**src/rtl/ddr_ui_ws_bridge.sv**
```systemverilog
// Bridges a single-line Wishbone slave onto a DDR controller user interface
// (app_* command, write-data and read-return channels), one line per request.
module ddr_ui_ws_bridge #(
  parameter int LINE_BITS     = 512,
  parameter int UI_BITS       = 256,
  parameter int DQ_BITS       = 32,
  parameter int APP_ADDR_BITS = 28,
  parameter int POSTED_WRITE  = 1
) (
  input  logic                     clk,
  input  logic                     rst_n,
  input  logic                     calib_done,
  input  logic [31:0]              ws_addr,
  input  logic [LINE_BITS-1:0]     ws_din,
  input  logic [LINE_BITS/8-1:0]   ws_dm,
  input  logic                     ws_cyc,
  input  logic                     ws_stb,
  input  logic                     ws_we,
  output logic                     ws_ack,
  output logic [LINE_BITS-1:0]     ws_dout,
  output logic [APP_ADDR_BITS-1:0] app_addr,
  output logic [2:0]               app_cmd,
  output logic                     app_en,
  input  logic                     app_rdy,
  output logic [UI_BITS-1:0]       app_wdf_data,
  output logic [UI_BITS/8-1:0]     app_wdf_mask,
  output logic                     app_wdf_wren,
  output logic                     app_wdf_end,
  input  logic                     app_wdf_rdy,
  input  logic [UI_BITS-1:0]       app_rd_data,
  input  logic                     app_rd_data_valid,
  output logic [2:0]               dbg_state
);
  localparam int BEATS    = LINE_BITS / UI_BITS;
  localparam int STEP     = UI_BITS / DQ_BITS;
  localparam int OFF_BITS = $clog2(LINE_BITS / 8);
  localparam int IDX_BITS = 32 - OFF_BITS;
  localparam int CNT_W    = (BEATS > 1) ? $clog2(BEATS) : 1;
  localparam int RCNT_W   = CNT_W + 1;
  localparam logic [CNT_W-1:0]  LAST      = CNT_W'(BEATS - 1);
  localparam logic [RCNT_W-1:0] ALL_BEATS = RCNT_W'(BEATS);

  localparam logic [2:0] S_CALIB    = 3'd0;
  localparam logic [2:0] S_IDLE     = 3'd1;
  localparam logic [2:0] S_WR_DATA  = 3'd2;
  localparam logic [2:0] S_WR_CMD   = 3'd3;
  localparam logic [2:0] S_RD       = 3'd4;
  localparam logic [2:0] S_RD_DRAIN = 3'd5;
  localparam logic [2:0] S_ACK      = 3'd6;

  logic [2:0]             state_q, state_d;
  logic [IDX_BITS-1:0]    line_q, line_d;
  logic [LINE_BITS-1:0]   wdata_q, wdata_d;
  logic [LINE_BITS/8-1:0] wdm_q, wdm_d;
  logic [CNT_W-1:0]       dcnt_q, dcnt_d;
  logic [CNT_W-1:0]       ccnt_q, ccnt_d;
  logic [RCNT_W-1:0]      rcnt_q, rcnt_d;
  logic [LINE_BITS-1:0]   dout_q, dout_d;
  logic                   ack_q, ack_d;
  logic                   rd_beat, rd_all;

  // Byte offset within a line does not select anything.
  logic unused_addr_bits;
  assign unused_addr_bits = ^ws_addr[OFF_BITS-1:0];

  // Handshakes: a beat/command transfers on a rising edge where the bridge's
  // enable (app_en / app_wdf_wren) and the controller's ready are both 1;
  // app_rd_data_valid is a one-way push with no back-pressure.
  assign app_addr = APP_ADDR_BITS'((64'(line_q) * 64'(BEATS) + 64'(ccnt_q)) * 64'(STEP));
  assign app_en       = (state_q == S_WR_CMD) || (state_q == S_RD);
  assign app_cmd      = (state_q == S_WR_CMD) ? 3'b000 : 3'b001;
  assign app_wdf_wren = (state_q == S_WR_DATA);
  assign app_wdf_end  = (state_q == S_WR_DATA);
  assign app_wdf_data = wdata_q[dcnt_q*UI_BITS +: UI_BITS];
  assign app_wdf_mask = ~wdm_q[dcnt_q*(UI_BITS/8) +: UI_BITS/8];
  assign ws_ack       = ack_q || ((state_q == S_ACK) && ws_cyc);
  assign ws_dout      = dout_q;
  assign dbg_state    = state_q;

  always_comb begin
    state_d = state_q;
    line_d  = line_q;
    wdata_d = wdata_q;
    wdm_d   = wdm_q;
    dcnt_d  = dcnt_q;
    ccnt_d  = ccnt_q;
    rcnt_d  = rcnt_q;
    dout_d  = dout_q;
    ack_d   = 1'b0;

    // Read returns can overlap the tail of the command phase.
    rd_beat = app_rd_data_valid && ((state_q == S_RD) || (state_q == S_RD_DRAIN));
    if (rd_beat) begin
      dout_d[rcnt_q[CNT_W-1:0]*UI_BITS +: UI_BITS] = app_rd_data;
      rcnt_d = rcnt_q + RCNT_W'(1);
    end
    rd_all = (rcnt_d == ALL_BEATS);

    case (state_q)
      S_CALIB: if (calib_done) state_d = S_IDLE;
      S_IDLE: begin
        if (ws_cyc && ws_stb) begin
          line_d  = ws_addr[31:OFF_BITS];
          wdata_d = ws_din;
          wdm_d   = ws_dm;
          dcnt_d  = '0;
          ccnt_d  = '0;
          rcnt_d  = '0;
          if (ws_we) begin
            state_d = S_WR_DATA;
            ack_d   = (POSTED_WRITE != 0);
          end else begin
            state_d = S_RD;
          end
        end
      end
      S_WR_DATA: begin
        if (app_wdf_rdy) begin
          if (dcnt_q == LAST) begin
            dcnt_d  = '0;
            state_d = S_WR_CMD;
          end else begin
            dcnt_d = dcnt_q + CNT_W'(1);
          end
        end
      end
      S_WR_CMD: begin
        if (app_rdy) begin
          if (ccnt_q == LAST) begin
            ccnt_d  = '0;
            state_d = (POSTED_WRITE != 0) ? S_IDLE : S_ACK;
          end else begin
            ccnt_d = ccnt_q + CNT_W'(1);
          end
        end
      end
      S_RD: begin
        if (app_rdy) begin
          if (ccnt_q == LAST) begin
            ccnt_d  = '0;
            state_d = rd_all ? S_ACK : S_RD_DRAIN;
          end else begin
            ccnt_d = ccnt_q + CNT_W'(1);
          end
        end
      end
      S_RD_DRAIN: if (rd_all) state_d = S_ACK;
      S_ACK:      state_d = S_IDLE;
      default:    state_d = S_CALIB;
    endcase
  end

  always_ff @(posedge clk or negedge rst_n) begin
    if (!rst_n) begin
      state_q <= S_CALIB;
      line_q  <= '0;
      wdata_q <= '0;
      wdm_q   <= '0;
      dcnt_q  <= '0;
      ccnt_q  <= '0;
      rcnt_q  <= '0;
      dout_q  <= '0;
      ack_q   <= 1'b0;
    end else begin
      state_q <= state_d;
      line_q  <= line_d;
      wdata_q <= wdata_d;
      wdm_q   <= wdm_d;
      dcnt_q  <= dcnt_d;
      ccnt_q  <= ccnt_d;
      rcnt_q  <= rcnt_d;
      dout_q  <= dout_d;
      ack_q   <= ack_d;
    end
  end
endmodule

```
**config.mk**
```make
export PLATFORM = ihp-sg13g2
export DESIGN_NAME = ddr_ui_ws_bridge
export DESIGN_NICKNAME = d
export VERILOG_FILES = /design/src/rtl/ddr_ui_ws_bridge.sv
export SDC_FILE = /design/constraint.sdc
export NUM_CORES = 1
export LEC_CHECK = 0
export BUFFER_PORTS_ARGS = -buffer_cell sg13g2_buf_2
export CAP_MARGIN = 10
export CORE_AREA = 20 20 569 572
export DETAILED_ROUTE_END_ITERATION = 8
export DIE_AREA = 0 0 589 592
export PLACE_DENSITY = 0.52
export RECOVER_POWER = 25
export SYNTH_ARGS = -nofsm -noshare
export SYNTH_HDL_FRONTEND = slang
export SYNTH_SLANG_ARGS = --single-unit
```
**constraint.sdc**
```tcl
create_clock -name clk -period 1.4 [get_ports clk]
set_input_delay 0.21 -clock clk [delete_from_list [all_inputs] [get_ports clk]]
set_output_delay 0.21 -clock clk [all_outputs]
set_load 0.02 [all_outputs]
```
Word-level counts from Yosys, hierarchy flattened
Cells that the tools add are included.
- add/subtract/negate cells: 5
- muxes and demuxes: 27
- equal/unequal tests: 17
- shift-type cells: 4
- reduce and logical (&&, ||, !) cells: 14
- bitwise logic cells: 1
- operators by type and width (operator ; count):
    $bwmux 512 ; 1
    $shift 256x34->512 const A ; 1
    $shiftx 256x34->512 ; 1
    $shiftx 512x10->256 ; 1
    $shiftx 64x7->32 ; 1
    $neg 9->34 ; 1
    $not 32->32 ; 1
    $mux 3 ; 10
    $add 25x1->25 ; 1
    $pmux 3 s7 ; 1
    $ne 2x2->1 const B ; 7
    $eq 3x3->1 const B ; 3
    $mux 1 ; 9
    $reduce_and 9->1 ; 1
    $mux 2 ; 4
    $eq 3x2->1 const B ; 2
    $ne 2x1->1 const B ; 3
    $reduce_and 3->1 ; 2
    $pmux 1 s2 ; 2
    $reduce_bool 2->1 ; 2
    $eq 3x1->1 const B ; 1
    $logic_and 1x1->1 ; 3
    $logic_not 3->1 ; 1
    $logic_or 1x1->1 ; 3
    5 further kinds ; 6
- bits of input ports: 873
- output and inout port bits: 838
- logic and storage cells: 77
- flip-flop bits (word level): 1120

Logic depth before layout (Yosys ltp)
Gate-level depths: netlist (run 1).
- depth in word-level cells: 9
- mapped depth: 9
- gate-level depth less buffers: 5

Least setup slack after synthesis (run 1)
OpenSTA, ideal clock, no wires.
- path type: reg-to-reg
- from: register state_q[2] (netlist: dbg_state[2])
- to: register dout_q[401] (netlist: ws_dout[401])
- data arrival time: 1.051 ns
- buffers on the path: 5
- cell stages (with the launch flop): 10
- path slack: 0.227 ns
- required time: 1.278 ns
- period minus slack after synthesis: 1.173 ns
- setup time: 0.122 ns
- cell sequence: dfrbpq_1 -> buf_8 -> inv_4 -> nor2_2 -> and3_1 -> buf_2 -> buf_8 -> buf_16 -> buf_8 -> mux2_1
- cells in the longest elaborated chain, start to end: 3
- elaborated cells between the ends (all ways): 4
- those cells by class: 2 x eq/ne; 2 x reduce/logical
- ends and longest elaborated chain (item ; RTL line ; RTL):
    start, declared ; 51 ; logic [2:0] state_q, state_d;
    start signal, assigned ; 165 ; state_q <= state_d;
    $eq 3x3->1 ; 92 ; rd_beat = app_rd_data_valid && ((state_q == S_RD) || (state_q == S_RD_DRAIN));
    $logic_or 1x1->1 * ; 92 ;
    $logic_and 1x1->1 * ; 92 ;
    end signal, assigned ; 172 ; dout_q <= dout_d;
    end, declared ; 58 ; logic [LINE_BITS-1:0] dout_q, dout_d;
Every way passes the cells marked *; elsewhere a longest branch is shown, timed or not.
A chain may end at the register's enable or synchronous reset.

Final worst setup path (run 1)
- from: register dcnt_q
- to: output app_wdf_data[51]
- cells in the longest elaborated chain, start to end: 1
- ends and longest elaborated chain (item ; RTL line ; RTL):
    start, declared ; 55 ; logic [CNT_W-1:0] dcnt_q, dcnt_d;
    start signal, assigned ; 169 ; dcnt_q <= dcnt_d;
    $shiftx 512x10->256 ; 74 ; assign app_wdf_data = wdata_q[dcnt_q*UI_BITS +: UI_BITS];
    end, declared ; 25 ; output logic [UI_BITS-1:0] app_wdf_data,
No other way between the ends.

==> impl_metrics.toml, run 1 <==
[floorplan]
rows = 145
start_util_pct = 28.2
io_pins = 1711
die_height_um = 592
die_area_mm2 = 0.349
core_area_mm2 = 0.301
die_width_um = 589
taps = 0

[critical_path]
start_kind = "flop"
end_kind = "output port"
r2r-start = "dbg_state[2]$_DFFE_PN0P_"
cp_max_fo = 8
r2r_cells = 8
reg2reg_slack_ns = 0.03
timing.rr.end = "wdata_q[226]$_DFFE_PN0P_"
crit_arrival_ns = 1.36
worst-setup-path-type = "flop to output port"
required_ns = 1.19

[pwr]
cellLeakagePower_nw = 12100
power_density_mw_per_mm2 = 1120
peakVddDrop_uv = 18400

[sta]
finalHoldViolations = 0
skew_ns = 0.0360
rsz0062_at_grt = "true"
fin_crit_sh_pct = 112
drv_fanout = 1
hold_ws_ns = 0.222
drv_slew = 0
fin_crit_ns = 1.57
slew_headroom_pct = 83.2
worstMarginPinSlew_ns = 0.421
tns_ns = -25.91
fmax_mhz = 636
fin_ws_ns = -0.173
setup_violations = 309

[clock_network]
cts.sinks = 1120
cts_buffers = 190
htree_levels = 5
cts.reportedPaths.clkPinSlew_ns = 0.03
cts_buffer_depth = 4
clk_latency_ns = 0.44
cts-root-buf = "buf_16"
cts_tree = "done"

[routing]
routed_wl_mm = 302
drtAntennaViolNets = 0
wl_per_cell_um = 50.2
drt_pass1_iterations = 5
vias_per_cell = 5.97
vias = 35900
first_iter_violations = 1914
remaining_drc_errors = 0

[place]
dp_hpwl_mm = 248
gp_congestion = 0.651
io_buffers = 1697
placed_cells = 4892
place_area_mm2 = 0.104

[layout]
multi_input_area_mm2 = 0.0263
regArea_mm2 = 0.0549
final_area_mm2 = 0.132
fin_nets = 6866
nFillCells = 16600
stdcell_count = 6009
area.growth.synth_to_final_pct = 55.4
drive_gt1_share_pct = 38.5

[global_routing]
grt_start_max_net_pins = 17
grt_pass1_wl_mm = 396
antenna_found_initial = 3
grt.total_usage_pct = 10.6
overflow = 0
grt_pass1_vias = 39600

[yosys]
ys_ff_latch = 1120
ys_seq_area_share_pct = 64.8
synth_top_cell_area_share_pct = 64.8
syn_avg_cell_area_um2 = 30.2
yosysMostFrequentCell = "mux2_1"
synthCells = 2802
syn_area_mm2 = 0.0847
synthFlopType = "dfrbpq_1"
post-synth-top-area-cell = "dfrbpq_1"
ys_warn_count = 1
ys_top_cells_by_area = "dfrbpq_1, mux2_1, buf_8, buf_16, a21oi_1"
yosysUniqueCellTypes = 31
yosys-top-cells-count = "mux2_1, dfrbpq_1, buf_8"

[hold_path]
hp-start = "ws_stb"
holdPathStages = 6
worstHoldEndpoint = "dbg_state[2]$_DFFE_PN0P_"
hold_path_class = "input port to flop"

[status]
violations = "max-fanout violations, negative setup slack"
status = "finished, violations left"

[run]
max-cap-violations = 0
flip-flops by register name, summed over array words and instances (netlist names):
name and cells:
ws_dout 512, line_q 24, ccnt_q 1, rcnt_q 2, wdm_q 64, wdata_q 512
dbg_state 3, dcnt_q 1, ack_q 1
how the worst max path moves through the flow:
| stage | from | slack [ns] | endpoint | cells past startpoint |
|---|---|---|---|---|
| after detailed placement | rst_n | -0.30 | line_q[1]$_DFFE_PN0P_ | 7 |
| after global routing | dcnt_q$_DFFE_PN0P_ | -0.50 | app_wdf_data[90] | 6 |
| after CTS | dcnt_q$_DFFE_PN0P_ | -0.27 | app_wdf_data[99] | 6 |
| after floorplan | dbg_state[2]$_DFFE_PN0P_ | 0.23 | ws_dout[401]$_DFFE_PN0P_ | 9 |
| final | dcnt_q$_DFFE_PN0P_ | -0.17 | app_wdf_data[51] | 6 |
| after global placement | app_rd_data_valid | -0.02 | ws_dout[17]$_DFFE_PN0P_ | 9 |
power breakdown:
group / switching (mW) / internal, mW
combinational: 21.6 / 25.6
sequential: 5.39 / 63.3
clock: 10.6 / 21.2
total: 37.6 / 110
repair_timing:
item,4_1_cts,5_1_grt
pin swaps,3,4
endpoints found under the setup margin,294,553
setup buffers,1,46
resized for setup,243,338
hold endpoints to repair,1120,3
hold buffers,860,3
per-stage QoR:
stage / utilization (%) / setup WS, ns / total power, mW
finish: 43.7 / -0.173 / 148
global route: 43.7 / -0.503 / 152
CTS: 42.8 / -0.273 / 143
detailed placement: 34.5 / -0.304 / 108
global placement: 34.5 / -0.0166 / 108
floorplan: - / 0.227 / 88.5
metal layers:
metal   GRT usage, %  share of wire, %  wire, um
Metal4         0.222               1.8      5450
Metal3          18.7                48    146000
Metal2          23.9                50    151000
Metal5             0             0.053       161
cells by family after synthesis:
| logic type | count (synthesis) | share of synthesized area, % |
|---|---|---|
| muxes | 1368 | 29.3 |
| DFF | 1120 | 64.8 |
| buffers and inverters | 187 | 4.46 |
| and+or+nand+nor | 73 | 0.795 |
| AOI/OAI and AO/OA | 52 | 0.598 |
| xor gates and xnor gates | 1 | 0.0171 |
| other | 1 | 0.00857 |
placed cells by master (no fill, tap or decap), types with 2 or more instances in the layout:
cell	synthesis	layout
a21oi_1	36	10
a21oi_2	0	26
a221oi_1	4	4
a22oi_1	5	5
and2_1	6	5
and3_1	2	2
antennanp	0	2
buf_1	18	306
buf_16	15	263
buf_2	32	1551
buf_4	9	155
buf_8	106	240
dfrbpq_1	1120	1116
dfrbpq_2	0	4
dlygate4sd3_1	0	863
inv_1	5	5
inv_4	1	2
mux2_1	1368	1320
mux2_2	0	48
nand2_1	3	2
nand2_2	2	3
nand2b_1	3	2
nand3_1	2	2
nor2_1	9	8
nor2_2	1	2
nor2b_1	36	24
nor2b_2	1	13
nor3_1	5	5
o21ai_1	6	6
tielo	1	5
final cells by class:
cell class / count / share of cell area [%]
flip-flops and latches: 1120 / 41.7
repair buffers: 3175 / 31.2
clock buffers: 204 / 7.02
inverters: 7 / 0.0441
multi-input cells: 1494 / 20.0
tie cells: 5 / 0.0276
diodes: 2 / 0.00828
clock inverters: 2 / 0.0124
worst max-delay path, cell delays in order, from the launching register on:
cell	delay, ns
dfrbpq_2	0.23
buf_16	0.11
buf_16	0.10
buf_8	0.08
buf_16	0.07
mux2_2	0.21
buf_8	0.10
Power figures use the tool's default switching activity.
==> run 2: changes to the inputs <==
--- a/config.mk
+++ b/config.mk
@@ -5,11 +5,12 @@
 export SDC_FILE = /design/constraint.sdc
 export NUM_CORES = 1
 export LEC_CHECK = 0
+export ABC_AREA = 1
 export BUFFER_PORTS_ARGS = -buffer_cell sg13g2_buf_2
 export CAP_MARGIN = 10
-export CORE_AREA = 20 20 569 572
+export CORE_AREA = 20 20 568 571
 export DETAILED_ROUTE_END_ITERATION = 8
-export DIE_AREA = 0 0 589 592
+export DIE_AREA = 0 0 588 591
 export PLACE_DENSITY = 0.52
 export RECOVER_POWER = 25
 export SYNTH_ARGS = -nofsm -noshare
==> run 2 against run 1 <==
Against the previous run: the flow still finishes with violations (max-fanout violations, negative setup slack); utilization down 0.48 points; setup slack worse by 0.00058 ns; design area shrank 1.3%; clock power barely moved; non-clock buffer count is 59 higher; die area shrank 0.34%; synthesized cell count grew 30%; global-route usage up 0.72 points; synthesized area down 0.52%; sequential power increased by 2%; via count increased by 14%; wire length up 6.2%.
==> impl_metrics.toml, run 2 <==
[clock_network]
clk_latency_ns = 0.44
htree_levels = 5
cts.reportedPaths.clkPinSlew_ns = 0.03
cts_tree = "done"
cts_buffer_depth = 4
cts.sinks = 1120
cts_buffers = 190
cts-root-buf = "buf_16"

[sta]
fin_ws_ns = -0.174
fin_crit_ns = 1.57
drv_fanout = 1
fin_crit_sh_pct = 112
fmax_mhz = 635
finalHoldViolations = 0
rsz0062_at_grt = "true"
worstMarginPinSlew_ns = 0.403
setup_violations = 297
skew_ns = 0.0226
slew_headroom_pct = 83.9
drv_slew = 0

[status]
violations = "max-fanout violations, negative setup slack"
status = "finished, violations left"

[global_routing]
grt_pass1_wl_mm = 422
grt.total_usage_pct = 11.3
grt_start_max_net_pins = 17
overflow = 0
grt_pass1_vias = 43400
antenna_found_initial = 16

[hold_path]
hp-start = "app_rd_data[55]"
hold_path_class = "input port to flop"

[routing]
wl_metal3_mm = 154
first_iter_violations = 2292
wl_metal2_mm = 157
dr_wl_metal4_mm = 8.62
routed_wl_mm = 320
remaining_drc_errors = 0
vias = 40800
drtAntennaViolNets = 0
vias_per_cell = 5.96
drt_pass1_iterations = 5
routed.top_layer = "Metal5"
wl_per_cell_um = 46.8

[pwr]
cellLeakagePower_nw = 12000
power_density_mw_per_mm2 = 1120
power_mw = 146
peakVddDrop_uv = 22900

[yosys]
yosysUniqueCellTypes = 23
yosys-top-cells-count = "dfrbpq_1, mux2_1, o21ai_1"
syn_avg_cell_area_um2 = 23.2
ys_top_cells_by_area = "dfrbpq_1, mux2_1, o21ai_1, nand2_1, inv_1"
synthCells = 3629
syn_area_mm2 = 0.0842
ys_ff_latch = 1120
synth_top_cell_area_share_pct = 65.1
synthFlopType = "dfrbpq_1"
ys_seq_area_share_pct = 65.1
yosysMostFrequentCell = "dfrbpq_1"
ys_warn_count = 1
post-synth-top-area-cell = "dfrbpq_1"

[critical_path]
timing.rr.end = "dbg_state[1]$_DFFE_PN0P_"
end_kind = "async pin"
worstPathCellList = "buf_1 > buf_1 > buf_1 > buf_1 > buf_8 > buf_1 > buf_1 > buf_1"
critical_path.endpoint = "ws_dout[172]$_DFFE_PN0P_"
cpPeakStageDelay_ns = 0.33
setup.worst_path.start = "rst_n"
path_common_cell = "buf_1"
r2r_cells = 17
crit_path_top_delay_cell = "buf_1"
required_ns = 1.62
cp_max_fo = 8
start_kind = "input port"
reg2reg_slack_ns = -0.13
r2r-start = "dbg_state[0]$_DFFE_PN0P_"
crit_arrival_ns = 1.80
worst-setup-path-type = "input port to async pin"

[layout]
utilization_pct = 43.3
fin_nets = 7699
area.growth.synth_to_final_pct = 54.2
layout_commonest_cell = "buf_2"
drive_gt1_share_pct = 32.4
mostFrequentLayoutCells = "buf_2, dfrbpq_1, dlygate4sd3_1"

[floorplan]
core_area_mm2 = 0.300
rows = 145
start_util_pct = 28.1
die_height_um = 591
taps = 0
die_area_mm2 = 0.348
die_width_um = 588
io_pins = 1711

[place]
dp_hpwl_mm = 265
io_buffers = 1697
gp_congestion = 0.675

[run]
max-cap-violations = 0
==> run 2: cell type report <==
class,count,area [um2]
Inverter,268,1490
Tie cell,5,36.3
Timing Repair Buffer,3234,39100
Fill cell,17200,170000
Multi-Input combinational cell,2007,25100
Antenna cell,8,43.5
Clock buffer,204,9230
Clock inverter,3,20.0
Sequential cell,1120,54900
==> run 2: cells by family (layout without fill, tap and decap cells) <==
logic type / after synthesis / after routing / share of synthesized area (%)
flip-flops: 1120 / 1120 / 65.1
multiplexers: 857 / 857 / 18.5
AND/OR/NAND/NOR: 598 / 598 / 5.29
AO/OA/AOI/OAI: 552 / 552 / 5.95
buffers and inverters: 501 / 3709 / 5.15
other: 1 / 13 / 0.00862
==> run 2: critical path, delay by kind of cell <==
kind                   cells  cell delay, ns
buffers and inverters      8            1.58
==> run 2: metrics by stage <==
| stage | std cells | TNS, ns | instance area (um2) | setup slack (ns) | hold WS (ns) |
|---|---|---|---|---|---|
| detailed placement | 5744 | -17.49 | 103000 | -0.266 | 0.280 |
| global placement | 5735 | -4.91 | 103000 | -0.0965 | 0.277 |
| global route | 6846 | -190.52 | 130000 | -0.471 | 0.0489 |
| floorplan | 3633 | 0 | 84300 | 0.163 | 0.296 |
| finish | 6849 | -21.08 | 130000 | -0.174 | 0.144 |
| CTS | 6829 | -142.27 | 129000 | -0.409 | 0.0366 |
==> run 2: where the power goes <==
group / total, mW / switching, mW / internal, mW
Clock: 31.8 / 10.6 / 21.2
Sequential: 70.0 / 5.85 / 64.1
Combinational: 44.1 / 22.8 / 21.3
==> run 2: how the worst min path moves through the flow <==
stage	endpoint	slack (ns)	cells after the start
floorplan	rcnt_q[1]$_DFF_PN0_	0.30	2
global placement	ws_dout[510]$_DFFE_PN0P_	0.28	2
detailed placement	ws_dout[273]$_DFFE_PN0P_	0.28	2
CTS	ws_dout[99]$_DFFE_PN0P_	0.04	3
global route	ws_dout[55]$_DFFE_PN0P_	0.05	3
finish	ws_dout[55]$_DFFE_PN0P_	0.14	3
==> run 2: what timing repair did <==
action / CTS / global route
cloned: 0 / 0
endpoints found under the setup margin: 589 / 1186
hold buffers: 860 / 0
pin swaps: 16 / 8
gates resized for setup: 297 / 106
endpoints found under the hold margin: 1115 / 0
setup buffers: 18 / 12
==> run 2: per-layer routing <==
layer	up-vias	track usage, %
Metal1	19600	-
Metal2	20200	25.5
Metal3	975	19.9
Metal4	35	0.342
Metal5	-	0.0387
==> run 3: changes to the inputs <==
--- a/config.mk
+++ b/config.mk
@@ -12,7 +12,6 @@
 export DETAILED_ROUTE_END_ITERATION = 8
 export DIE_AREA = 0 0 588 591
 export PLACE_DENSITY = 0.52
-export RECOVER_POWER = 25
 export SYNTH_ARGS = -nofsm -noshare
 export SYNTH_HDL_FRONTEND = slang
 export SYNTH_SLANG_ARGS = --single-unit
==> constraint.sdc (replaced) <==
create_clock -name clk -period 1.5 [get_ports clk]
set_input_delay 0.225 -clock clk [delete_from_list [all_inputs] [get_ports clk]]
set_output_delay 0.225 -clock clk [all_outputs]
set_load 0.02 [all_outputs]
==> run 3 against run 2 <==
Against the previous run: the flow still finishes with violations (max-fanout violations, negative setup slack); worst hold slack better by 0.0014 ns; first-iteration DRC count is 6.5% higher; clock power is 6.6% lower; sequential share of layout area is 0.11 points higher; sequential power is 6.7% lower; cell count is 0.34% lower; critical path type is now flop to output port.
==> impl_metrics.toml, run 3 (synthesis gave the netlist of run 2 again) <==
[floorplan]
taps = 0
rows = 145
start_util_pct = 28.1
die_height_um = 591
core_area_mm2 = 0.300
die_width_um = 588
io_pins = 1711
die_area_mm2 = 0.348

[clock_network]
clk_latency_ns = 0.44
cts_tree = "done"
cts.sinks = 1120
cts.reportedPaths.clkPinSlew_ns = 0.03
cts_buffers = 190
htree_levels = 5
cts-root-buf = "buf_16"
cts_buffer_depth = 4

[layout]
regArea_mm2 = 0.0549
nFillCells = 17100
stdcell_count = 6826
fin_nets = 7681
final_area_mm2 = 0.130
layout_commonest_cell = "buf_2"
mostFrequentLayoutCells = "buf_2, dfrbpq_1, dlygate4sd3_1"
utilization_pct = 43.1
multi_input_area_mm2 = 0.0251
drive_gt1_share_pct = 32.9
area.growth.synth_to_final_pct = 53.8

[run]
max-cap-violations = 0

[sta]
worstMarginPinSlew_ns = 0.266
tns_ns = -5.82
fin_crit_sh_pct = 108
setup_violations = 185
fin_ws_ns = -0.124
skew_ns = 0.0252
fmax_mhz = 616
drv_slew = 0
rsz0062_at_grt = "true"
slew_headroom_pct = 89.4
fin_crit_ns = 1.62
finalHoldViolations = 0
drv_fanout = 1

[place]
io_buffers = 1697
dp_hpwl_mm = 264
place_area_mm2 = 0.103
placed_cells = 5736
gp_congestion = 0.674

[global_routing]
grt.total_usage_pct = 11.4
grt_start_max_net_pins = 17
antenna_found_initial = 14
overflow = 0
grt_pass1_wl_mm = 423
grt_pass1_vias = 43400

[routing]
vias_per_cell = 5.98
routed_wl_mm = 321
first_iter_violations = 2441
drtAntennaViolNets = 0
vias = 40800
drt_pass1_iterations = 5
remaining_drc_errors = 0
wl_per_cell_um = 47.0

[status]
status = "finished, violations left"
violations = "max-fanout violations, negative setup slack"

[pwr]
power_mw = 135
power_density_mw_per_mm2 = 1050
peakVddDrop_uv = 27900
cellLeakagePower_nw = 12000

[critical_path]
end_kind = "output port"
crit_arrival_ns = 1.40
start_kind = "flop"
cp_max_fo = 8
required_ns = 1.27
worst-setup-path-type = "flop to output port"

[hold_path]
hold_path_class = "input port to flop"
==> run 3: cell types whose count changed in the layout (fill, tap and decap cells not counted), sizes merged <==
cell         change
buf             -18
dlygate4sd3      -1
antennanp        -4
==> run 3: critical path: stages (launching register included) <==
cell and delay (ns):
dfrbpq_2 0.21, buf_16 0.10, buf_16 0.08, buf_16 0.08, buf_16 0.07, o21ai_1 0.22
buf_2 0.18
==> run 3: cell type report <==
class,count,area share (%)
antenna,4,0.0168
clock buffer,203,7.11
clock inverter,3,0.0196
inverter,268,1.14
multi-input combinational,2007,19.4
sequential,1120,42.4
tie,5,0.0280
timing repair buffer,3216,29.9
==> run 3: final timing paths <==
check | slack [ns] | startpoint | end | cells past startpoint
max | -0.12 | dcnt_q$_DFFE_PN0P_ | app_wdf_mask[19] | 6
min | 0.15 | app_rd_data[52] | ws_dout[52]$_DFFE_PN0P_ | 3
max reg2reg | -0.01 | dbg_state[0]$_DFFE_PN0P_ | wdata_q[484]$_DFFE_PN0P_ | 10
min reg2reg | 0.29 | ws_dout[191]$_DFFE_PN0P_ | ws_dout[191]$_DFFE_PN0P_ | 2
max in group asynchronous | 0.70 | rst_n | ws_dout[161]$_DFFE_PN0P_ | 5
min in group asynchronous | 0.24 | rst_n | wdata_q[211]$_DFFE_PN0P_ | 3
==> run 3: where the power goes <==
part | internal [mW] | total (mW) | switching (mW)
registers | 59.9 | 65.3 | 5.45
clock network | 19.7 | 29.7 | 10.0
logic | 19.3 | 40.5 | 21.2
total | 98.8 | 135 | 36.6
==> run 3: timing repair <==
item                       in CTS  in global routing
setup endpoints to repair     529                570
resized for setup             237                123
pin swaps                      13                 15
setup buffers                  12                 14
hold endpoints to repair     1115                  0
hold buffers                  859                  0
==> run 3: metal layers <==
metal / global-route usage (%) / routed length (um) / vias up
Metal1: - / - / 19500
Metal2: 25.7 / 157000 / 20300
Metal3: 19.9 / 155000 / 978
Metal4: 0.255 / 8920 / 30
Metal5: 0.0300 / 443 / -
==> run 3: through the flow <==
stage          hold WS (ns)  setup WS (ns)
2_1_floorplan         0.296          0.263
3_3_place_gp          0.277         -0.146
3_5_place_dp          0.280         -0.161
4_1_cts              0.0391         -0.346
5_1_grt              0.0482         -0.408
6_report              0.146         -0.124
